This design was run with a modified .lib file in place of the original IHP SG13G2 PDK's. Gate delays, capacitances and power were changed (see the excerpt below), so these are not the results of the original IHP SG13G2. The PDK's .lef, .gds and wire RC files are unchanged.

### config.mk
export PLATFORM = ihp-sg13g2
export DESIGN_NAME = id_hazard_scheduler_flat
export DESIGN_NICKNAME = d
export VERILOG_FILES = /design/src/rtl/id_hazard_scheduler_pkg.sv /design/src/rtl/id_hazard_scheduler_if.sv /design/src/rtl/id_hazard_scheduler_loaduse.sv /design/src/rtl/id_hazard_scheduler.sv /design/src/flat_wrapper.sv
export SDC_FILE = /design/constraint.sdc
export NUM_CORES = 1
export LEC_CHECK = 0
export BUFFER_PORTS_ARGS = -buffer_cell sg13g2_buf_4
export CAP_MARGIN = 15
export CORE_AREA = 35 35 98 101
export DETAILED_ROUTE_END_ITERATION = 8
export DIE_AREA = 0 0 133 136
export HOLD_SLACK_MARGIN = 0.15
export LIB_FILES = /design/modified/sg13g2_stdcell_typ_1p20V_25C.lib
export SLEW_MARGIN = 40
export SYNTH_ARGS = -nofsm -noshare
export SYNTH_HDL_FRONTEND = slang
export SYNTH_SLANG_ARGS = --single-unit
### constraint.sdc
create_clock -name CLK -period 1.7 [get_ports CLK]
set_input_delay 0.34 -clock CLK [delete_from_list [all_inputs] [get_ports CLK]]
set_output_delay 0.34 -clock CLK [all_outputs]
set_load 0.01 [all_outputs]
### src/rtl/id_hazard_scheduler_pkg.sv
// ---------------------------------------------------------------------------
// id_sched_pkg
// Shared types and constants for the decode-stage hazard scheduler.
//   sched_state_t : scheduler FSM state encoding
//   ALU_LL/ALU_SC : decoder ALU control codes that mark LL/SC instructions
//   STAT_W        : width of the optional hazard statistics counters
// Optional feature macro used by this slice: HAZARD_STATS_EN
// ---------------------------------------------------------------------------
package id_sched_pkg;

    typedef enum logic [2:0] {
        ST_IDLE        = 3'd0,
        ST_LU_STALL    = 3'd1,
        ST_SYS_DRAIN   = 3'd2,
        ST_SYS_NOTIFY  = 3'd3,
        ST_SYS_RELEASE = 3'd4
    } sched_state_t;

    localparam logic [5:0] ALU_LL = 6'b101000;
    localparam logic [5:0] ALU_SC = 6'b110110;
    localparam int         STAT_W = 32;

    // LL/SC go through the drain sequence but must not raise SYS.
    function automatic logic is_llsc(input logic [5:0] alu_control);
        return (alu_control == ALU_LL) || (alu_control == ALU_SC);
    endfunction

endpackage

### src/rtl/id_hazard_scheduler_if.sv
// ---------------------------------------------------------------------------
// id_hazard_scheduler_if
// Bundles the decode-side inputs and the freeze/bubble outputs of the
// hazard scheduler.
//   master : decode/fetch side (drives instruction and EXE info, sees freeze)
//   slave  : scheduler side
// With HAZARD_STATS_EN defined, the three statistics counters are added.
// ---------------------------------------------------------------------------
interface id_hazard_scheduler_if;
    import id_sched_pkg::*;

    logic       Instr_Valid_IN;
    logic       Syscall_IN;
    logic [5:0] ALU_Control_IN;
    logic [4:0] RegA_IN;
    logic [4:0] RegB_IN;
    logic       UsesA_IN;
    logic       UsesB_IN;
    logic       EXE_MemRead_IN;
    logic [4:0] EXE_WriteReg_IN;
    logic       Hit_IN;

    logic       WANT_FREEZE;
    logic       Insert_Bubble;
    logic       Pass_Syscall;
    logic       SYS;
    logic       Busy;

`ifdef HAZARD_STATS_EN
    logic [STAT_W-1:0] Stat_LoadUse_OUT;
    logic [STAT_W-1:0] Stat_Syscall_OUT;
    logic [STAT_W-1:0] Stat_Miss_OUT;
`endif

    modport master (
        output Instr_Valid_IN, Syscall_IN, ALU_Control_IN, RegA_IN, RegB_IN,
               UsesA_IN, UsesB_IN, EXE_MemRead_IN, EXE_WriteReg_IN, Hit_IN,
        input  WANT_FREEZE, Insert_Bubble, Pass_Syscall, SYS, Busy
`ifdef HAZARD_STATS_EN
        , input Stat_LoadUse_OUT, Stat_Syscall_OUT, Stat_Miss_OUT
`endif
    );

    modport slave (
        input  Instr_Valid_IN, Syscall_IN, ALU_Control_IN, RegA_IN, RegB_IN,
               UsesA_IN, UsesB_IN, EXE_MemRead_IN, EXE_WriteReg_IN, Hit_IN,
        output WANT_FREEZE, Insert_Bubble, Pass_Syscall, SYS, Busy
`ifdef HAZARD_STATS_EN
        , output Stat_LoadUse_OUT, Stat_Syscall_OUT, Stat_Miss_OUT
`endif
    );

endinterface

### src/rtl/id_hazard_scheduler_loaduse.sv
// ---------------------------------------------------------------------------
// id_loaduse_detect
// Pure comparator: flags a load-use hazard when the instruction in EXE is a
// load whose (non-zero) destination is read by the instruction in decode.
//   instr_valid : decode holds a real instruction
//   reg_a/reg_b : rs/rt of decode instruction, uses_a/uses_b qualify them
//   mem_read    : EXE instruction is a load
//   write_reg   : EXE destination register
//   hz          : hazard present
// ---------------------------------------------------------------------------
module id_loaduse_detect (
    input  logic       instr_valid,
    input  logic [4:0] reg_a,
    input  logic [4:0] reg_b,
    input  logic       uses_a,
    input  logic       uses_b,
    input  logic       mem_read,
    input  logic [4:0] write_reg,
    output logic       hz
);

    logic match_a;
    logic match_b;

    assign match_a = uses_a && (reg_a == write_reg);
    assign match_b = uses_b && (reg_b == write_reg);

    // r0 is hardwired zero, so a load targeting it never creates a hazard.
    assign hz = instr_valid && mem_read && (write_reg != 5'd0) && (match_a || match_b);

endmodule

### src/rtl/id_hazard_scheduler.sv
// ---------------------------------------------------------------------------
// id_hazard_scheduler
// Decode-stage stall/bubble scheduler. Arbitrates syscall/LL/SC drain,
// load-use interlock and I-cache miss into fetch freeze, ID->EXE bubble and
// a one-cycle SYS strobe for the simulator.
//
// Parameters:
//   DRAIN_CYCLES         : full-bubble cycles before SYS notify (1..7)
//   LOADUSE_STALL_CYCLES : bubble cycles per load-use hazard (1..3)
// Ports:
//   CLK, RESET (async, active-high)
//   bus (slave modport of id_hazard_scheduler_if): decode inputs in,
//       WANT_FREEZE / Insert_Bubble / Pass_Syscall (combinational),
//       SYS (registered), Busy (state != IDLE)
// Optional: HAZARD_STATS_EN adds saturating per-cause freeze/bubble counters.
//
// state          | meaning
// ---------------+----------------------------------------------------------
// ST_IDLE        | normal decode; syscall > load-use > miss arbitration
// ST_LU_STALL    | extra load-use bubble cycles (only when stall > 1)
// ST_SYS_DRAIN   | full bubbles while older instructions drain
// ST_SYS_NOTIFY  | SYS strobe high; freeze inhibited
// ST_SYS_RELEASE | last bubble, freeze inhibited, back to IDLE next
// ---------------------------------------------------------------------------
module id_hazard_scheduler
    import id_sched_pkg::*;
#(
    parameter int DRAIN_CYCLES         = 3,
    parameter int LOADUSE_STALL_CYCLES = 1
) (
    input  logic                 CLK,
    input  logic                 RESET,
    id_hazard_scheduler_if.slave bus
);

    localparam logic [2:0] DRAIN_LOAD = 3'(DRAIN_CYCLES - 1);
    localparam logic [2:0] LU_LOAD    = (LOADUSE_STALL_CYCLES > 1) ?
                                        3'(LOADUSE_STALL_CYCLES - 2) : 3'd0;

    sched_state_t state, state_nx;
    logic [2:0]   cnt, cnt_nx;
    logic         llsc, llsc_nx;
    logic         sys_q, sys_nx;
    logic         hz;
    logic         sys_take;
    logic         freeze;
    logic         bubble;
    logic         pass_sys;

    id_loaduse_detect u_loaduse (
        .instr_valid (bus.Instr_Valid_IN),
        .reg_a       (bus.RegA_IN),
        .reg_b       (bus.RegB_IN),
        .uses_a      (bus.UsesA_IN),
        .uses_b      (bus.UsesB_IN),
        .mem_read    (bus.EXE_MemRead_IN),
        .write_reg   (bus.EXE_WriteReg_IN),
        .hz          (hz)
    );

    assign sys_take = bus.Instr_Valid_IN && bus.Syscall_IN;

    always_ff @(posedge CLK or posedge RESET) begin
        if (RESET) begin
            state <= ST_IDLE;
            cnt   <= 3'd0;
            llsc  <= 1'b0;
            sys_q <= 1'b0;
        end else begin
            state <= state_nx;
            cnt   <= cnt_nx;
            llsc  <= llsc_nx;
            sys_q <= sys_nx;
        end
    end

    always_comb begin
        state_nx = state;
        cnt_nx   = cnt;
        llsc_nx  = llsc;
        freeze   = 1'b0;
        bubble   = 1'b0;
        pass_sys = 1'b0;

        unique case (state)
            ST_IDLE: begin
                if (sys_take) begin
                    freeze   = 1'b1;
                    bubble   = 1'b1;
                    pass_sys = 1'b1;
                    cnt_nx   = DRAIN_LOAD;
                    llsc_nx  = is_llsc(bus.ALU_Control_IN);
                    state_nx = ST_SYS_DRAIN;
                end else if (hz) begin
                    freeze = 1'b1;
                    bubble = 1'b1;
                    if (LOADUSE_STALL_CYCLES > 1) begin
                        cnt_nx   = LU_LOAD;
                        state_nx = ST_LU_STALL;
                    end
                end else begin
                    freeze = !bus.Hit_IN;
                end
            end
            ST_LU_STALL: begin
                freeze = 1'b1;
                bubble = 1'b1;
                if (cnt == 3'd0) state_nx = ST_IDLE;
                else             cnt_nx   = cnt - 3'd1;
            end
            ST_SYS_DRAIN: begin
                freeze = 1'b1;
                bubble = 1'b1;
                if (cnt == 3'd0) state_nx = ST_SYS_NOTIFY;
                else             cnt_nx   = cnt - 3'd1;
            end
            ST_SYS_NOTIFY: begin
                // Freeze is inhibited here even on a miss so fetch can
                // observe the post-syscall PC redirect.
                bubble   = 1'b1;
                state_nx = ST_SYS_RELEASE;
            end
            ST_SYS_RELEASE: begin
                bubble   = 1'b1;
                state_nx = ST_IDLE;
            end
            default: state_nx = ST_IDLE;
        endcase
    end

    // SYS rises on the edge that enters SYS_NOTIFY and falls on the next one.
    assign sys_nx = (state == ST_SYS_DRAIN) && (cnt == 3'd0) && !llsc;

    assign bus.WANT_FREEZE   = freeze;
    assign bus.Insert_Bubble = bubble;
    assign bus.Pass_Syscall  = pass_sys;
    assign bus.SYS           = sys_q;
    assign bus.Busy          = (state != ST_IDLE);

`ifdef HAZARD_STATS_EN
    logic              lu_cyc;
    logic              sc_cyc;
    logic              miss_cyc;
    logic [STAT_W-1:0] stat_lu;
    logic [STAT_W-1:0] stat_sc;
    logic [STAT_W-1:0] stat_miss;

    assign lu_cyc   = ((state == ST_IDLE) && !sys_take && hz) || (state == ST_LU_STALL);
    assign sc_cyc   = ((state == ST_IDLE) && sys_take) || (state == ST_SYS_DRAIN) ||
                      (state == ST_SYS_NOTIFY) || (state == ST_SYS_RELEASE);
    assign miss_cyc = (state == ST_IDLE) && !sys_take && !hz && !bus.Hit_IN;

    always_ff @(posedge CLK or posedge RESET) begin
        if (RESET) begin
            stat_lu   <= '0;
            stat_sc   <= '0;
            stat_miss <= '0;
        end else begin
            if (lu_cyc   && (stat_lu   != '1)) stat_lu   <= stat_lu   + 1'b1;
            if (sc_cyc   && (stat_sc   != '1)) stat_sc   <= stat_sc   + 1'b1;
            if (miss_cyc && (stat_miss != '1)) stat_miss <= stat_miss + 1'b1;
        end
    end

    assign bus.Stat_LoadUse_OUT = stat_lu;
    assign bus.Stat_Syscall_OUT = stat_sc;
    assign bus.Stat_Miss_OUT    = stat_miss;
`endif

endmodule

### src/flat_wrapper.sv
// flat-port wrapper written by rule: the top's interface ports become plain ports
module id_hazard_scheduler_flat import id_sched_pkg::*;
#(
    parameter int DRAIN_CYCLES         = 3,
    parameter int LOADUSE_STALL_CYCLES = 1
)
  (CLK, RESET, bus_Instr_Valid_IN, bus_Syscall_IN, bus_ALU_Control_IN, bus_RegA_IN, bus_RegB_IN, bus_UsesA_IN, bus_UsesB_IN, bus_EXE_MemRead_IN, bus_EXE_WriteReg_IN, bus_Hit_IN, bus_WANT_FREEZE, bus_Insert_Bubble, bus_Pass_Syscall, bus_SYS, bus_Busy);
  id_hazard_scheduler_if bus_i ();
  input  logic CLK;
  input  logic RESET;
  input wire logic [$bits(bus_i.Instr_Valid_IN)-1:0] bus_Instr_Valid_IN;
  input wire logic [$bits(bus_i.Syscall_IN)-1:0] bus_Syscall_IN;
  input wire logic [$bits(bus_i.ALU_Control_IN)-1:0] bus_ALU_Control_IN;
  input wire logic [$bits(bus_i.RegA_IN)-1:0] bus_RegA_IN;
  input wire logic [$bits(bus_i.RegB_IN)-1:0] bus_RegB_IN;
  input wire logic [$bits(bus_i.UsesA_IN)-1:0] bus_UsesA_IN;
  input wire logic [$bits(bus_i.UsesB_IN)-1:0] bus_UsesB_IN;
  input wire logic [$bits(bus_i.EXE_MemRead_IN)-1:0] bus_EXE_MemRead_IN;
  input wire logic [$bits(bus_i.EXE_WriteReg_IN)-1:0] bus_EXE_WriteReg_IN;
  input wire logic [$bits(bus_i.Hit_IN)-1:0] bus_Hit_IN;
  output wire logic [$bits(bus_i.WANT_FREEZE)-1:0] bus_WANT_FREEZE;
  output wire logic [$bits(bus_i.Insert_Bubble)-1:0] bus_Insert_Bubble;
  output wire logic [$bits(bus_i.Pass_Syscall)-1:0] bus_Pass_Syscall;
  output wire logic [$bits(bus_i.SYS)-1:0] bus_SYS;
  output wire logic [$bits(bus_i.Busy)-1:0] bus_Busy;
  assign bus_i.Instr_Valid_IN = bus_Instr_Valid_IN;
  assign bus_i.Syscall_IN = bus_Syscall_IN;
  assign bus_i.ALU_Control_IN = bus_ALU_Control_IN;
  assign bus_i.RegA_IN = bus_RegA_IN;
  assign bus_i.RegB_IN = bus_RegB_IN;
  assign bus_i.UsesA_IN = bus_UsesA_IN;
  assign bus_i.UsesB_IN = bus_UsesB_IN;
  assign bus_i.EXE_MemRead_IN = bus_EXE_MemRead_IN;
  assign bus_i.EXE_WriteReg_IN = bus_EXE_WriteReg_IN;
  assign bus_i.Hit_IN = bus_Hit_IN;
  assign bus_WANT_FREEZE = bus_i.WANT_FREEZE;
  assign bus_Insert_Bubble = bus_i.Insert_Bubble;
  assign bus_Pass_Syscall = bus_i.Pass_Syscall;
  assign bus_SYS = bus_i.SYS;
  assign bus_Busy = bus_i.Busy;
  id_hazard_scheduler #(.DRAIN_CYCLES(DRAIN_CYCLES), .LOADUSE_STALL_CYCLES(LOADUSE_STALL_CYCLES)) u_core (.CLK(CLK), .RESET(RESET), .bus(bus_i));
endmodule
### ihp-sg13g2_excerpts/config.mk
# Some lines of ihp-sg13g2/config.mk
# A value set with ?= is a default, which the design's own settings replace.
export DONT_USE_CELLS += \
sg13g2_lgcp_1 \
sg13g2_sighold \
sg13g2_slgcp_1 \
sg13g2_dfrbp_2
export IO_PLACER_V ?= Metal2
export IO_PLACER_H ?= Metal3
export CORE_MARGIN ?= 17.5
export PLACE_DENSITY ?= 0.65
export MIN_ROUTING_LAYER    ?= Metal2
export MAX_ROUTING_LAYER    ?= Metal5
### ihp-sg13g2_excerpts/tech.lef
# Some lines of ihp-sg13g2/lef/sg13g2_tech.lef
LAYER Metal2
  TYPE ROUTING ;
  DIRECTION VERTICAL ;
  PITCH 0.48 ;
  WIDTH 0.20 ;
END Metal2
LAYER Metal3
  TYPE ROUTING ;
  DIRECTION HORIZONTAL ;
  PITCH 0.42 ;
  WIDTH 0.20 ;
END Metal3
LAYER Metal4
  TYPE ROUTING ;
  DIRECTION VERTICAL ;
  PITCH 0.48 ;
  WIDTH 0.20 ;
END Metal4
LAYER Metal5
  TYPE ROUTING ;
  DIRECTION HORIZONTAL ;
  PITCH 0.42 ;
  WIDTH 0.20 ;
END Metal5
# Some lines of ihp-sg13g2/lef/sg13g2_stdcell.lef
SITE CoreSite
  CLASS CORE ;
  SIZE 0.48 BY 3.78 ;
END CoreSite
### ihp-sg13g2_excerpts/setRC.tcl
# Some lines of ihp-sg13g2/setRC.tcl
# kohm/um and pF/um, for estimates until the routed wires are extracted.
set_layer_rc -layer Metal2 -resistance 2.53519E-03 -capacitance 1.69121E-04
set_layer_rc -layer Metal3 -resistance 1.54329E-03 -capacitance 1.82832E-04
set_layer_rc -layer Metal4 -resistance 6.31424E-04 -capacitance 1.66454E-04
set_layer_rc -layer Metal5 -resistance 6.84051E-04 -capacitance 8.57431E-05
set_wire_rc -signal -resistance 2.07259E-03 -capacitance 1.73072E-04
set_wire_rc -clock -resistance 2.48603E-03 -capacitance 1.44812E-04
### ihp-sg13g2_excerpts/modified/cells.lib
/* modified .lib: these are not the original PDK's values */
/* Excerpt of the modified library that the flow read. It holds, for a selection of cell families,
   the type with the most total area after synthesis (run 1). Some cells of the worst setup path
   after layout (run 1) are included. Some of that path's arcs have their delay table, with only the
   index points near the path's slews and loads. Of an arc's conditions, only those that set its
   delay on the path are kept. The other tables are samples, cut to their first index points.
   Everything else is left out. */
/* /design/modified/sg13g2_stdcell_typ_1p20V_25C.lib (modified) */
library (sg13g2_stdcell_typ_1p20V_25C) {
  delay_model : table_lookup;
  capacitive_load_unit (1,pf);
  leakage_power_unit : "1pW";
  time_unit : "1ns";
  voltage_unit : "1V";
  nom_voltage : 1.2;
  power_lut_template (POWER_7x7ds1) {
    variable_1 : input_transition_time;
    variable_2 : total_output_net_capacitance;
  }
  lu_table_template (TIMING_DELAY_7x7ds1) {
    variable_1 : input_net_transition;
    variable_2 : total_output_net_capacitance;
  }
  power_lut_template (passive_POWER_7x1ds1) {
    variable_1 : input_transition_time;
  }
  cell (sg13g2_a21o_1) {
    area : 12.7008;
    pin (X) {
      direction : "output";
      function : "((A1*A2)+B1)";
      timing () {
        related_pin : "A1";
        timing_sense : positive_unate;
        timing_type : combinational;
        when : "!B1";
        cell_fall (TIMING_DELAY_7x7ds1) {
          index_1 ("0.0186, 0.0966, 0.174");
          index_2 ("0.001, 0.0234");
          values ( \
            "0.163816, 0.277093", \
            "0.217007, 0.331489", \
            "0.252765, 0.370384" \
          );
        }
      }
    }
    pin (A1) {
      direction : "input";
      capacitance : 0.00220124;
    }
    pin (A2) {
      direction : "input";
      capacitance : 0.00227395;
    }
    pin (B1) {
      direction : "input";
      capacitance : 0.00213162;
    }
  }
  cell (sg13g2_a21oi_1) {
    area : 9.072;
    cell_leakage_power : 169.426;
    pin (Y) {
      direction : "output";
      function : "!((A1*A2)+B1)";
    }
    pin (A1) {
      direction : "input";
      capacitance : 0.00244128;
    }
    pin (A2) {
      direction : "input";
      capacitance : 0.00247009;
    }
    pin (B1) {
      direction : "input";
      capacitance : 0.00233141;
    }
  }
  cell (sg13g2_and2_1) {
    area : 9.072;
    cell_leakage_power : 174.765;
    pin (X) {
      direction : "output";
      function : "(A*B)";
      timing () {
        related_pin : "A";
        timing_sense : positive_unate;
        timing_type : combinational;
        cell_rise (TIMING_DELAY_7x7ds1) {
          index_1 ("0.0186, 0.0966, 0.174");
          index_2 ("0.001, 0.0234");
          values ( \
            "0.0928165, 0.189115", \
            "0.137882, 0.235543", \
            "0.167455, 0.266273" \
          );
        }
      }
    }
    pin (A) {
      direction : "input";
      capacitance : 0.00193235;
    }
    pin (B) {
      direction : "input";
      capacitance : 0.00192745;
    }
  }
  cell (sg13g2_buf_1) {
    area : 7.2576;
    cell_leakage_power : 118.039;
    pin (X) {
      direction : "output";
      function : "A";
      timing () {
        related_pin : "A";
        timing_sense : positive_unate;
        timing_type : combinational;
        cell_fall (TIMING_DELAY_7x7ds1) {
          index_1 ("0.0186, 0.0966");
          index_2 ("0.001, 0.0234");
          values ( \
            "0.0563872, 0.115443", \
            "0.091465, 0.152086" \
          );
        }
      }
    }
    pin (A) {
      direction : "input";
      capacitance : 0.00185598;
    }
  }
  cell (sg13g2_buf_4) {
    area : 14.5152;
    pin (X) {
      direction : "output";
      function : "A";
      timing () {
        related_pin : "A";
        timing_sense : positive_unate;
        timing_type : combinational;
        cell_rise (TIMING_DELAY_7x7ds1) {
          index_1 ("0.0966, 0.174");
          index_2 ("0.001, 0.0936");
          values ( \
            "0.120441, 0.202609", \
            "0.152014, 0.236827" \
          );
        }
        cell_fall (TIMING_DELAY_7x7ds1) {
          index_1 ("0.0186, 0.0966");
          index_2 ("0.001, 0.0936");
          values ( \
            "0.0668157, 0.135511", \
            "0.106834, 0.176609" \
          );
        }
      }
    }
    pin (A) {
      direction : "input";
      capacitance : 0.00303576;
    }
  }
  cell (sg13g2_dfrbpq_1) {
    area : 48.9888;
    cell_leakage_power : 474.78;
    pin (Q) {
      direction : "output";
      function : "IQ";
      timing () {
        related_pin : "CLK";
        timing_sense : non_unate;
        timing_type : rising_edge;
        cell_rise (TIMING_DELAY_7x7ds1) {
          index_1 ("0.0186, 0.0966, 0.174");
          index_2 ("0.001, 0.0234, 0.039");
          values ( \
            "0.231342, 0.327903, 0.392011", \
            "0.286947, 0.384359, 0.448638", \
            "0.324937, 0.42217, 0.486433" \
          );
        }
      }
    }
    pin (CLK) {
      direction : "input";
      capacitance : 0.00204956;
      internal_power () {
        rise_power (passive_POWER_7x1ds1) {
          index_1 ("0.0186, 0.0966");
          values ( \
            "0.0209889, 0.0202549" \
          );
        }
      }
    }
    pin (D) {
      direction : "input";
      capacitance : 0.00105052;
    }
    pin (RESET_B) {
      direction : "input";
      capacitance : 0.00376413;
    }
    ff (IQ,IQN) {
      clear : "RESET_B'";
      clocked_on : "CLK";
      next_state : "D";
    }
  }
  cell (sg13g2_inv_1) {
    area : 5.4432;
    cell_leakage_power : 71.1936;
    pin (Y) {
      direction : "output";
      function : "!(A)";
      timing () {
        related_pin : "A";
        timing_sense : negative_unate;
        timing_type : combinational;
        cell_rise (TIMING_DELAY_7x7ds1) {
          index_1 ("0.0186, 0.0966, 0.174");
          index_2 ("0.001, 0.0234, 0.039");
          values ( \
            "0.0224155, 0.0925376, 0.139669", \
            "0.0434184, 0.138843, 0.187853", \
            "0.0539106, 0.175523, 0.230248" \
          );
        }
      }
    }
    pin (A) {
      direction : "input";
      capacitance : 0.00306817;
    }
  }
  cell (sg13g2_mux2_1) {
    area : 18.144;
    cell_leakage_power : 307.924;
    pin (X) {
      direction : "output";
      function : "(!S*A0)+(S*A1)";
      timing () {
        related_pin : "A0";
        timing_sense : positive_unate;
        timing_type : combinational;
        cell_rise (TIMING_DELAY_7x7ds1) {
          index_1 ("0.0186, 0.0966");
          index_2 ("0.001, 0.0234");
          values ( \
            "0.0824283, 0.156109", \
            "0.119481, 0.193509" \
          );
        }
      }
    }
    pin (A0) {
      direction : "input";
      capacitance : 0.00286397;
    }
    pin (A1) {
      direction : "input";
      capacitance : 0.00297115;
    }
    pin (S) {
      direction : "input";
      capacitance : 0.00520182;
    }
  }
  cell (sg13g2_nand2b_1) {
    area : 9.072;
    cell_leakage_power : 122.187;
    pin (Y) {
      direction : "output";
      function : "!(!A_N*B)";
    }
    pin (A_N) {
      direction : "input";
      capacitance : 0.00197312;
    }
    pin (B) {
      direction : "input";
      capacitance : 0.00266233;
    }
  }
  cell (sg13g2_nand3_1) {
    area : 9.072;
    pin (Y) {
      direction : "output";
      function : "!(A*B*C)";
      timing () {
        related_pin : "A";
        timing_sense : negative_unate;
        timing_type : combinational;
        cell_fall (TIMING_DELAY_7x7ds1) {
          index_1 ("0.0186, 0.0966, 0.174");
          index_2 ("0.001, 0.0234, 0.039");
          values ( \
            "0.0500797, 0.205477, 0.311569", \
            "0.0791395, 0.247472, 0.354168", \
            "0.0976218, 0.287655, 0.396462" \
          );
        }
      }
    }
    pin (A) {
      direction : "input";
      capacitance : 0.0025342;
    }
    pin (B) {
      direction : "input";
      capacitance : 0.00264835;
    }
    pin (C) {
      direction : "input";
      capacitance : 0.00262167;
    }
  }
  cell (sg13g2_nor2_1) {
    area : 7.2576;
    cell_leakage_power : 112.776;
    pin (Y) {
      direction : "output";
      function : "!(A+B)";
      internal_power () {
        related_pin : "B";
        rise_power (POWER_7x7ds1) {
          index_1 ("0.0186, 0.0966, 0.174");
          index_2 ("0.001, 0.0234");
          values ( \
            "0.00234026, 0.00277798", \
            "0.00225287, 0.00251261", \
            "0.00241431, 0.00248944" \
          );
        }
      }
    }
    pin (A) {
      direction : "input";
      capacitance : 0.00258458;
    }
    pin (B) {
      direction : "input";
      capacitance : 0.0024812;
    }
  }
  cell (sg13g2_nor4_2) {
    area : 21.7728;
    pin (Y) {
      direction : "output";
      function : "!(A+B+C+D)";
      timing () {
        related_pin : "B";
        timing_sense : negative_unate;
        timing_type : combinational;
        cell_rise (TIMING_DELAY_7x7ds1) {
          index_1 ("0.0186, 0.0966, 0.174");
          index_2 ("0.001, 0.0468");
          values ( \
            "0.156411, 0.560377", \
            "0.193705, 0.599625", \
            "0.217977, 0.630839" \
          );
        }
      }
    }
    pin (A) {
      direction : "input";
      capacitance : 0.00489505;
    }
    pin (B) {
      direction : "input";
      capacitance : 0.00485959;
    }
    pin (C) {
      direction : "input";
      capacitance : 0.00482125;
    }
    pin (D) {
      direction : "input";
      capacitance : 0.00470387;
    }
  }
  cell (sg13g2_o21ai_1) {
    area : 9.072;
    cell_leakage_power : 217.821;
    pin (Y) {
      direction : "output";
      function : "!((A1+A2)*B1)";
      timing () {
        related_pin : "A1";
        timing_sense : negative_unate;
        timing_type : combinational;
        cell_rise (TIMING_DELAY_7x7ds1) {
          index_1 ("0.0186, 0.0966, 0.174");
          index_2 ("0.001, 0.0234, 0.039");
          values ( \
            "0.0715204, 0.239281, 0.354153", \
            "0.102023, 0.273954, 0.389129", \
            "0.121856, 0.303629, 0.419225" \
          );
        }
      }
    }
    pin (A1) {
      direction : "input";
      capacitance : 0.00370871;
    }
    pin (A2) {
      direction : "input";
      capacitance : 0.00367466;
    }
    pin (B1) {
      direction : "input";
      capacitance : 0.00353059;
    }
  }
  cell (sg13g2_or2_1) {
    area : 9.072;
    cell_leakage_power : 179.236;
    pin (X) {
      direction : "output";
      function : "(A+B)";
      timing () {
        related_pin : "A";
        timing_sense : positive_unate;
        timing_type : combinational;
        cell_rise (TIMING_DELAY_7x7ds1) {
          index_1 ("0.0186, 0.0966, 0.174");
          index_2 ("0.001, 0.0234, 0.039");
          values ( \
            "0.0896231, 0.194522, 0.263581", \
            "0.148713, 0.254445, 0.323587", \
            "0.18682, 0.293934, 0.363011" \
          );
        }
      }
    }
    pin (A) {
      direction : "input";
      capacitance : 0.0021725;
    }
    pin (B) {
      direction : "input";
      capacitance : 0.00202147;
    }
  }
  cell (sg13g2_xor2_1) {
    area : 14.5152;
    cell_leakage_power : 269.833;
    pin (X) {
      direction : "output";
      function : "(A^B)";
      timing () {
        related_pin : "A";
        timing_sense : positive_unate;
        timing_type : combinational;
        when : "!B";
        cell_fall (TIMING_DELAY_7x7ds1) {
          index_1 ("0.0186, 0.0966");
          index_2 ("0.001, 0.0234");
          values ( \
            "0.155153, 0.264066", \
            "0.20635, 0.317058" \
          );
        }
      }
      internal_power () {
        related_pin : "B";
        rise_power (POWER_7x7ds1) {
          index_1 ("0.0186, 0.0966, 0.174");
          index_2 ("0.001, 0.0234, 0.039");
          values ( \
            "0.00838635, 0.0078922, 0.00763673", \
            "0.00756391, 0.0074984, 0.00733334", \
            "0.00738022, 0.00740522, 0.00728408" \
          );
        }
      }
    }
    pin (A) {
      direction : "input";
      capacitance : 0.00580272;
    }
    pin (B) {
      direction : "input";
      capacitance : 0.00518697;
    }
  }
}
The following results are with the modified .lib, not the original.
# The excerpt's cells in the synthesized netlist (run 1)
# synth_cells_by_type
lib_cell	n	total_area_um2
dfrbpq_1	8	391.9
xor2_1	8	116.1
nor2_1	10	72.6
a21oi_1	5	45.4
nand2b_1	5	45.4
nand3_1	3	27.2
o21ai_1	3	27.2
a21o_1	2	25.4
inv_1	4	21.8
and2_1	2	18.1
mux2_1	1	18.1
or2_1	2	18.1
buf_1	2	14.5
types not in the excerpt (8)	19	199.5
all cells	74	1041.4

# Cell delays on the worst setup path of the routed design (run 1)
# With extracted wires. A load is pins plus wire; the timer also models wire resistance, so a delay can differ from the table's value at that load.
# layout_launch
path_type	input to output
input_arrival_ns	0.3400
# layout_path_arcs
lib_cell	pins	edge_in_out	input_wire_delay_ns	in_slew_ns	load_pF	arc_delay_ns
buf_4	A -> X	fall -> fall	0.0001	0.0002	0.0093	0.0635
xor2_1	A -> X	fall -> fall	0.0001	0.0230	0.0076	0.1900
nor4_2	B -> Y	fall -> rise	0.0001	0.1136	0.0053	0.2370
nand3_1	A -> Y	rise -> fall	0.0001	0.1672	0.0045	0.1251
a21o_1	A1 -> X	fall -> fall	0.0000	0.0954	0.0073	0.2481
buf_1	A -> X	fall -> fall	0.0000	0.0693	0.0084	0.0991
a21oi_2	A1 -> Y	fall -> rise	0.0001	0.0388	0.0041	0.1037
buf_4	A -> X	rise -> rise	0.0000	0.1101	0.0183	0.1413
# layout_capture
arrival_ns	1.5488
t_required_ns	1.3600
slack_ns	-0.1888

The following results are with the modified .lib, not the original.
==> results of run 1 <==
Yosys cell counts:
master    number
or2_1          2
a21o_1         2
nor3_1         3
inv_1          4
nor2_1        10
nor4_1         5
nor2b_1        1
a21oi_1        5
nand3_1        3
buf_1          2
xor2_1         8
xnor2_1        3
and2_1         2
nand2b_1       5
o21ai_1        3
dfrbpq_1       8
nand4_1        1
mux2_1         1
or4_1          1
a22oi_1        1
nand2_1        4
worst max path at each step:
stage | depth (start not counted) | slack (ps) | startpoint | end
final | 8 | -190 | bus_RegB_IN[2] | bus_WANT_FREEZE
after global routing | 7 | -310 | bus_RegA_IN[4] | bus_Insert_Bubble
after CTS | 7 | -200 | bus_RegA_IN[4] | bus_Insert_Bubble
after detailed placement | 7 | -310 | bus_EXE_WriteReg_IN[0] | bus_Insert_Bubble
after global placement | 7 | -260 | bus_EXE_WriteReg_IN[0] | bus_Insert_Bubble
after floorplan | 5 | 70 | bus_EXE_WriteReg_IN[1] | bus_Insert_Bubble
metal layers:
layer	share of wire, %	routed length [µm]
Metal5	0	0
Metal4	0.74	25
Metal2	73	2450
Metal3	27	894
registers in the layout (all words and copies together) (netlist names):
| name | count |
|---|---|
| u_core.llsc | 1 |
| u_core.state | 3 |
| u_core.cnt | 3 |
| u_core.bus.SYS | 1 |
kinds of logic (layout without fill, tap and decap cells):
logic type             count (synthesis)  after routing  share of synthesized area (%)
buffers and inverters                  6             47                           3.48
AND/OR/NAND/NOR                       37             37                           31.4
AO/OA/AOI/OAI                         11             11                           10.4
flip-flops                             8              8                           37.6
multiplexers                           1              1                           1.74
XOR/XNOR                              11             11                           15.3
critical path, delay by kind of cell:
| kind | cells | cell delay, ps |
|---|---|---|
| compound gates | 2 | 350 |
| xor+xnor | 1 | 190 |
| buf+inv | 3 | 300 |
| simple gates | 2 | 370 |
where the power goes:
group | internal [W] | switching (W)
combinational | 0.000287 | 0.000157
clock | 0.0000567 | 0.0000357
sequential | 0.000645 | 0.0000238
total | 0.000989 | 0.000216
through the flow:
step           instance area [µm²]  total power (W)
2_1_floorplan                 1040         0.000894
3_3_place_gp                  1550          0.00111
3_5_place_dp                  1550          0.00111
4_1_cts                       1630          0.00121
5_1_grt                       1650          0.00126
6_report                      1650          0.00121
layout make-up:
| class | count | share of cell area [%] |
|---|---|---|
| clock buffer | 3 | 1.65 |
| inverter | 4 | 1.32 |
| multi-input combinational | 60 | 38.8 |
| sequential | 8 | 23.7 |
| timing repair buffer | 40 | 34.5 |
what timing repair did:
item / 4_1_cts / 5_1_grt
pin swaps: 8 / 0
setup buffers: 1 / 0
resized for setup: 4 / 2
hold buffers: 0 / 0
setup endpoints to repair: 2 / 2
==> results_dict.tcl, run 1 <==
set metrics [dict create \
    regToRegEndpoint "u_core.cnt[1]" \
    viasPerCell 5.38 \
    cts_tree "done" \
    antenna_found_initial 0 \
    worstSkewPairLatency_ps 160 \
    synthDistinctLibCells 21 \
    final-instance-count-excl-fill 115 \
    timing.final.max_slew_violations 0 \
    dp_cells 111 \
    antenna_cells_inserted 0 \
    regArea_um2 392 \
    num_io_pins 34 \
    final_core_occ_pct 43.4 \
    drt-pass1-iter-count 3 \
    timing_worst_setup_path_type "in2out" \
    rrSetupSlack_ps 270 \
    outcome "finished with violations" \
    wire_length_of_the_first_global_routing_pass_um 4950 \
    timing.critical_path.from_type "input pin" \
    final.period_utilization_pct 111 \
    row_count 16 \
    worst_r2r_path_depth 5 \
    critPathMaxStageDelay_ps 250 \
    violations "negative setup slack" \
    layout-area-overhead-vs-synth_pct 58.5 \
    netlist_top_cells_area "dfrbpq_1 (38%), xor2_1 (11%), nor2_1 (7.0%)" \
    synth_fp_nets 103 \
    setup_violations_final 2 \
    overflow 0 \
    clock_skew_ps 6.50 \
    min_period_ps 1890 \
    core_area_um2 3800 \
    dieHeight_um 136 \
    syn_area_per_cell_um2 14.1 \
    fanout_violations 0 \
    path_max_fanout 2 \
    vias 619 \
    critPathRequiredTime_ps 1360 \
    power_density_nw_per_um2 730 \
    hold_path_class "reg2reg" \
    cts.sinks 8 \
    drtAntennaViolNets 0 \
    min_delay_path_depth 2 \
    post_syn_area_um2 1040 \
    hold_ws_ps 404 \
    post-route-worst-setup-slack_ps -189 \
    dpl.hpwl_um 3020 \
    rsz0062_at_grt "true" \
    cell_by_cell_listing_of_the_critical_path "buf_4 -> xor2_1 -> nor4_2 -> nand3_1 -> a21o_1 -> buf_1 -> a21oi_2 -> buf_4" \
    drive_above_1_share_pct 33.9 \
    tightest_slew_ps 268 \
    crit_path_frequent_cell "buf_4" \
    final_net_count 146 \
    synth_largest_area_cell "dfrbpq_1" \
    residual_drc_count 0 \
    numCtsBuffers 3 \
    report.final.hold_viol_count 0 \
    synth.ff_latch_count 8 \
    commonest_cells_after_routing_fill_and_taps_aside "buf_4 (31), nor2_1 (10), xor2_1 (8), dfrbpq_1 (8), buf_1 (7)" \
    worst_setup_hold_path_clk_slew_ps 40 \
    die-area_um2 18100 \
    holdCritStartpoint "u_core.cnt[2]" \
    tap_cells 0 \
    post-place-ws_ps -309 \
    groute.layer.metal3.usage_pct 2.58 \
    per_cell_routed_wire_length_um 29.3 \
    cts_buffer_depth 2 \
    peakVddDrop_uv 5180 \
    critPathCaptureType "output port" \
    grtUsageTotal_pct 2.57 \
    gpl.final_weighted_congestion 0.475 \
    grt_start_max_net_pins 9 \
    r2r-start "u_core.cnt[0]" \
    cts_root_buf "buf_2" \
    power.static_leakage_nw 261 \
    initial_utilization_pct 27.4 \
    ys_seq_area_share_pct 37.6 \
    slew-limit-headroom_pct 89.3 \
    dr.first_iter.drc_count 50 \
    leading_cell_type_in_the_layout_fill_and_taps_excluded "buf_4" \
    area_taken_by_multi_input_logic_gates_um2 640 \
    totalNegativeSetupSlack_ps -366 \
    nFillCells 244 \
    fmax_mhz 529 \
    yosysWarningCount 1 \
    port-buffer-count 33 \
    finalWirelength_um 3370 \
    synthDominantCellAreaShare_pct 37.6 \
    maxCapViolCount 0 \
    timing.critical_path.arrival_ps 1550 \
    endpoint_worst_hold "u_core.cnt[2]" \
    first_global_vias 668 \
    grt_use_metal2_pct 8.44 \
    horizontal_die_dimension_um 133 \
    mapped_cells 74 \
    globalRoute.busiestLayer "Metal2" \
    gr-usage-metal4_pct 0 \
    cts_htree_levels 1 \
    critical-path-slowest-cell "a21o_1" \
]
Note: power is estimated with default switching activity, not from simulation.
==> inputs of run 2 (changes only) <==
==> constraint.sdc (replaced) <==
create_clock -name CLK -period 1.7 [get_ports CLK]
set_input_delay 0.17 -clock CLK [delete_from_list [all_inputs] [get_ports CLK]]
set_output_delay 0.17 -clock CLK [all_outputs]
set_load 0.01 [all_outputs]
The following results are with the modified .lib, not the original.
==> run 2 against run 1 <==
The run now ends clean. Final area down 5.6%. Non-clock buffer count is 5 lower. Power is 2.6% lower. Global-route usage is 0.17 points lower. Die area unchanged. Combinational power decreased by 9.0%. Critical path type is now reg2out. Routed wire length shrank 7.0%. Sequential power rose by 2%. Setup slack gained 290 ps. Flip-flop and latch count is the same.
==> results_dict.tcl, run 2 (same netlist as run 1, synthesis figures left out) <==
set metrics [dict create \
    outcome "complete, no violations" \
    drive_above_1_share_pct 33.6 \
    nFillCells 248 \
    final.period_utilization_pct 94.1 \
    slew-limit-headroom_pct 88.9 \
    largestRegisters "u_core.cnt (3), u_core.state (3)" \
    pwr-share-comb_pct 34.4 \
    cts_buffer_depth 2 \
    cts.sinks 8 \
    commonest_cells_after_routing_fill_and_taps_aside "buf_4 (33), nor2_1 (10), xor2_1 (8), dfrbpq_1 (8)" \
    tightest_slew_ps 277 \
    hold_path_class "in2reg" \
    gpl.final_weighted_congestion 0.474 \
    layout-area-overhead-vs-synth_pct 49.7 \
    cts_resized 0 \
    power.static_leakage_nw 273 \
    overflow 0 \
    antenna_found_initial 0 \
    post-route-worst-setup-slack_ps 101 \
    post-place-ws_ps 79.9 \
    cell_by_cell_listing_of_the_critical_path "nor2_1 -> and2_1 -> nor2b_1 -> a22oi_1 -> buf_4" \
    dpl.hpwl_um 2880 \
    initial_utilization_pct 27.4 \
    drt-pass1-iter-count 4 \
    timing.critical_path.from_type "register" \
    path_max_fanout 7 \
    fmax_mhz 625 \
    timing_worst_setup_path_type "reg2out" \
    port-buffer-count 33 \
    timing.final.max_slew_violations 0 \
    first_global_vias 621 \
    post-cts-setup-buffer-count 0 \
    totalNegativeSetupSlack_ps 0 \
    grt_start_max_net_pins 9 \
    final_net_count 141 \
    maxCapViolCount 0 \
    residual_drc_count 0 \
    clock_skew_ps 2.09 \
    min_period_ps 1600 \
    setup_violations_final 0 \
    worst_r2r_path_depth 5 \
    r2r-start "u_core.cnt[0]" \
    critical-path-slowest-cell "dfrbpq_1" \
    num_io_pins 34 \
    leading_cell_type_in_the_layout_fill_and_taps_excluded "buf_4" \
    power.share.clock_pct 7.6 \
    peakVddDrop_uv 7290 \
    dieHeight_um 136 \
    regArea_um2 392 \
    internal_cell_power_w 0.000967 \
    holdCritStartpoint "bus_ALU_Control_IN[5]" \
    antenna_cells_inserted 0 \
    critPathRequiredTime_ps 1530 \
    critPathMaxStageDelay_ps 340 \
    core_area_um2 3800 \
    total_switching_power_w 0.000207 \
    worstSkewPairLatency_ps 150 \
    postCtsHoldBufs 0 \
    critPathCaptureType "output port" \
    path_depth 5 \
    cts_root_buf "buf_2" \
    die-area_um2 18100 \
    crit_family "simple AND/OR/NAND/NOR gates" \
    viasPerCell 5.33 \
    critical_path.startpoint "u_core.state[1]" \
    sequentialPowerShare_pct 58.0 \
    min_delay_path_depth 4 \
    timing.critical_path.arrival_ps 1430 \
    area_taken_by_multi_input_logic_gates_um2 624 \
    fanout_violations 0 \
    grtUsageTotal_pct 2.40 \
    worst_setup_hold_path_clk_slew_ps 40 \
    vias 586 \
    wire_length_of_the_first_global_routing_pass_um 4460 \
    power_density_nw_per_um2 753 \
    per_cell_routed_wire_length_um 28.5 \
    switching_share_pct 17.6 \
    fin_total_pwr_w 0.00117 \
    finalWirelength_um 3140 \
    rsz0062_at_grt "false" \
    cts_tree "done" \
    report.final.hold_viol_count 0 \
    dr.first_iter.drc_count 23 \
    drtAntennaViolNets 0 \
    horizontal_die_dimension_um 133 \
    row_count 16 \
    cts_htree_levels 1 \
    numCtsBuffers 3 \
    worst_path_buf_inv 1 \
    tap_cells 0 \
]
==> run 2: power groups by stage <==
stage	Clock, W	Combinational, W	Sequential [W]
after floorplan	0	0.000217	0.000677
after global placement	0	0.000406	0.000687
after detailed placement	0	0.000407	0.000688
after CTS	0.0000922	0.000409	0.000681
after global routing	0.000100	0.000442	0.000684
final	0.0000895	0.000404	0.000681
==> run 2: stage by stage <==
stage / util [%] / instance area, µm² / cells / hold slack [ps]
2_1_floorplan: - / 1040 / 74 / 362
3_3_place_gp: 40.0 / 1520 / 107 / 390
3_5_place_dp: 40.0 / 1520 / 107 / 387
4_1_cts: 40.7 / 1550 / 110 / 325
5_1_grt: 41.0 / 1560 / 110 / 338
6_report: 41.0 / 1560 / 110 / 326
==> run 2: layer usage <==
| metal | vias up | global-route usage (%) | wire, µm |
|---|---|---|---|
| Metal2 | 251 | 7.63 | 2260 |
| Metal3 | 4 | 2.60 | 861 |
| Metal1 | 331 | - | - |
| Metal5 | - | 0 | 0 |
| Metal4 | 0 | 0 | 9 |
==> run 2: cell type report <==
cell class	instances	area share, %
Multi-Input combinational cell	60	40.0
Clock buffer	3	1.75
Timing Repair Buffer	35	31.7
Sequential cell	8	25.1
Inverter	4	1.40
==> run 2: final timing paths <==
check                           slack [ps]                 to
worst max-delay path                   100  bus_Insert_Bubble
worst min-delay path                   330        u_core.llsc
worst max register to register         250      u_core.cnt[1]
worst min register to register         400      u_core.cnt[2]
max in group asynchronous             1230      u_core.cnt[0]
min in group asynchronous              440    u_core.state[2]
==> run 2: worst register-to-register path, stage delays in order (launching register included) <==
cell and delay (ps):
dfrbpq_1 320, nor3_1 290, nand2_1 170, a21oi_1 160, nor2_1 100, a21o_1 230
==> inputs of run 3 (changes only) <==
CORE_AREA = 20 20 83 86   (was 35 35 98 101)
DIE_AREA = 0 0 103 106   (was 0 0 133 136)
PLACE_DENSITY_LB_ADDON = 0.1   (was default)
The following results are with the modified .lib, not the original.
==> run 3 against run 2 <==
Via count fell by 1.2%. Count of clock-buffer cells in the layout unchanged. Power grew 0.38%. Setup slack better by 49 ps. Core utilization increased by 0.22 points. Clock power grew 2%. First-iteration DRC count is 22% lower. Final area decreased by 0.23%. Final cell count grew 0.91%. Die area fell by 40%. Flip-flop and latch count unchanged. Worst hold slack better by 5.1 ps.
==> results_dict.tcl, run 3 (same netlist as run 1, synthesis figures left out) <==
set metrics [dict create \
    drt-pass1-iter-count 4 \
    fanout_violations 0 \
    overflow 0 \
    area_taken_by_multi_input_logic_gates_um2 613 \
    residual_drc_count 0 \
    cts_tree "done" \
    regArea_um2 392 \
    cts.sinks 8 \
    numCtsBuffers 3 \
    drtAntennaViolNets 0 \
    gpl.final_weighted_congestion 0.577 \
    horizontal_die_dimension_um 103 \
    worst_setup_hold_path_clk_slew_ps 40 \
    outcome "complete, no violations" \
    min_period_ps 1550 \
    rrSetupSlack_ps 240 \
    row_count 16 \
    wire_length_of_the_first_global_routing_pass_um 4180 \
    dr.first_iter.drc_count 18 \
    largestRegisters "u_core.cnt (3), u_core.state (3)" \
    path_max_fanout 3 \
    core_area_um2 3770 \
    critical_path.startpoint "bus_EXE_WriteReg_IN[2]" \
    fmax_mhz 645 \
    totalNegativeSetupSlack_ps 0 \
    rsz0062_at_grt "false" \
    slew-limit-headroom_pct 89.0 \
    final_core_occ_pct 41.2 \
    power.static_leakage_nw 267 \
    grtUsageTotal_pct 3.64 \
    cts_root_buf "buf_2" \
    final_net_count 142 \
    report.final.hold_viol_count 0 \
    setup_violations_final 0 \
    per_cell_routed_wire_length_um 23.8 \
    commonest_cells_after_routing_fill_and_taps_aside "buf_4 (33), nor2_1 (10), xor2_1 (8), dfrbpq_1 (8)" \
    port-buffer-count 33 \
    critPathRequiredTime_ps 1530 \
    power_density_nw_per_um2 758 \
    antenna_found_initial 0 \
    drive_above_1_share_pct 32.4 \
    nFillCells 253 \
    antenna_cells_inserted 0 \
    cts_htree_levels 1 \
    grt_start_max_net_pins 9 \
    timing.final.max_slew_violations 0 \
    critical_path.endpoint "bus_Insert_Bubble" \
    initial_utilization_pct 27.6 \
    hold_path_class "in2reg" \
    cts_resized 0 \
    vias 579 \
    worstSkewPairLatency_ps 160 \
    maxCapViolCount 0 \
    first_global_vias 655 \
    fin_total_pwr_w 0.00118 \
    cts_buffer_depth 2 \
    dieHeight_um 106 \
    timing.critical_path.from_type "input pin" \
    leading_cell_type_in_the_layout_fill_and_taps_excluded "buf_4" \
    peakVddDrop_uv 2750 \
    critPathCaptureType "output port" \
    worst_r2r_path_depth 5 \
    tightest_slew_ps 276 \
    dpl.hpwl_um 2340 \
    viasPerCell 5.22 \
    hold_ws_ps 331 \
    timing.critical_path.arrival_ps 1380 \
    regToRegEndpoint "u_core.cnt[1]" \
    r2r-start "u_core.cnt[0]" \
    timing_worst_setup_path_type "in2out" \
    tap_cells 0 \
    num_io_pins 34 \
    post-cts-setup-buffer-count 0 \
    layout-area-overhead-vs-synth_pct 49.3 \
    clock_skew_ps 1.38 \
    die-area_um2 10900 \
    final.period_utilization_pct 91.2 \
    finalWirelength_um 2640 \
    postCtsHoldBufs 0 \
]
-- run 3: cell types whose count changed in the layout (fill, tap and decap cells not counted) --
cell | before | now
buf_1 | 2 | 3
nor4_1 | 4 | 5
nor4_2 | 1 | 0
-- run 3: cell type report --
class | instances | share of cell area [%]
clock buffers | 3 | 1.75
repair buffers | 36 | 32.2
multi-input cells | 60 | 39.4
flip-flops and latches | 8 | 25.2
inverters | 4 | 1.40
-- run 3: worst max-delay path, cell delays in order --
cell and delay [ps]:
buf_4 70, xor2_1 170, nor4_1 250, nand3_1 140, a21o_1 240, a22oi_1 180, buf_4 160
-- run 3: through the flow --
step	instance area [µm²]	instances	worst slack, ps
finish	1550	111	150
global route	1550	111	20.7
CTS	1550	111	147
detailed placement	1530	108	147
global placement	1530	108	153
floorplan	1040	74	393
-- run 3: worst min path at each step --
stage                                from              to  cells after the start
finish              bus_ALU_Control_IN[5]     u_core.llsc                      4
global route        bus_ALU_Control_IN[5]     u_core.llsc                      4
CTS                 bus_ALU_Control_IN[5]     u_core.llsc                      4
detailed placement          u_core.cnt[2]   u_core.cnt[2]                      2
global placement            u_core.cnt[2]   u_core.cnt[2]                      2
floorplan                     u_core.llsc  u_core.bus.SYS                      1
-- run 3: where the power goes --
group / internal [W] / switching (W)
Combinational: 0.000270 / 0.000136
Clock: 0.0000565 / 0.0000341
Sequential: 0.000646 / 0.0000351
-- run 3: routing by layer --
metal	wire length (µm)	share of wire (%)	GRT usage, %
Metal5	0	0	0
Metal4	12	0.45	0
Metal3	1210	46	5.79
Metal2	1420	54	9.29
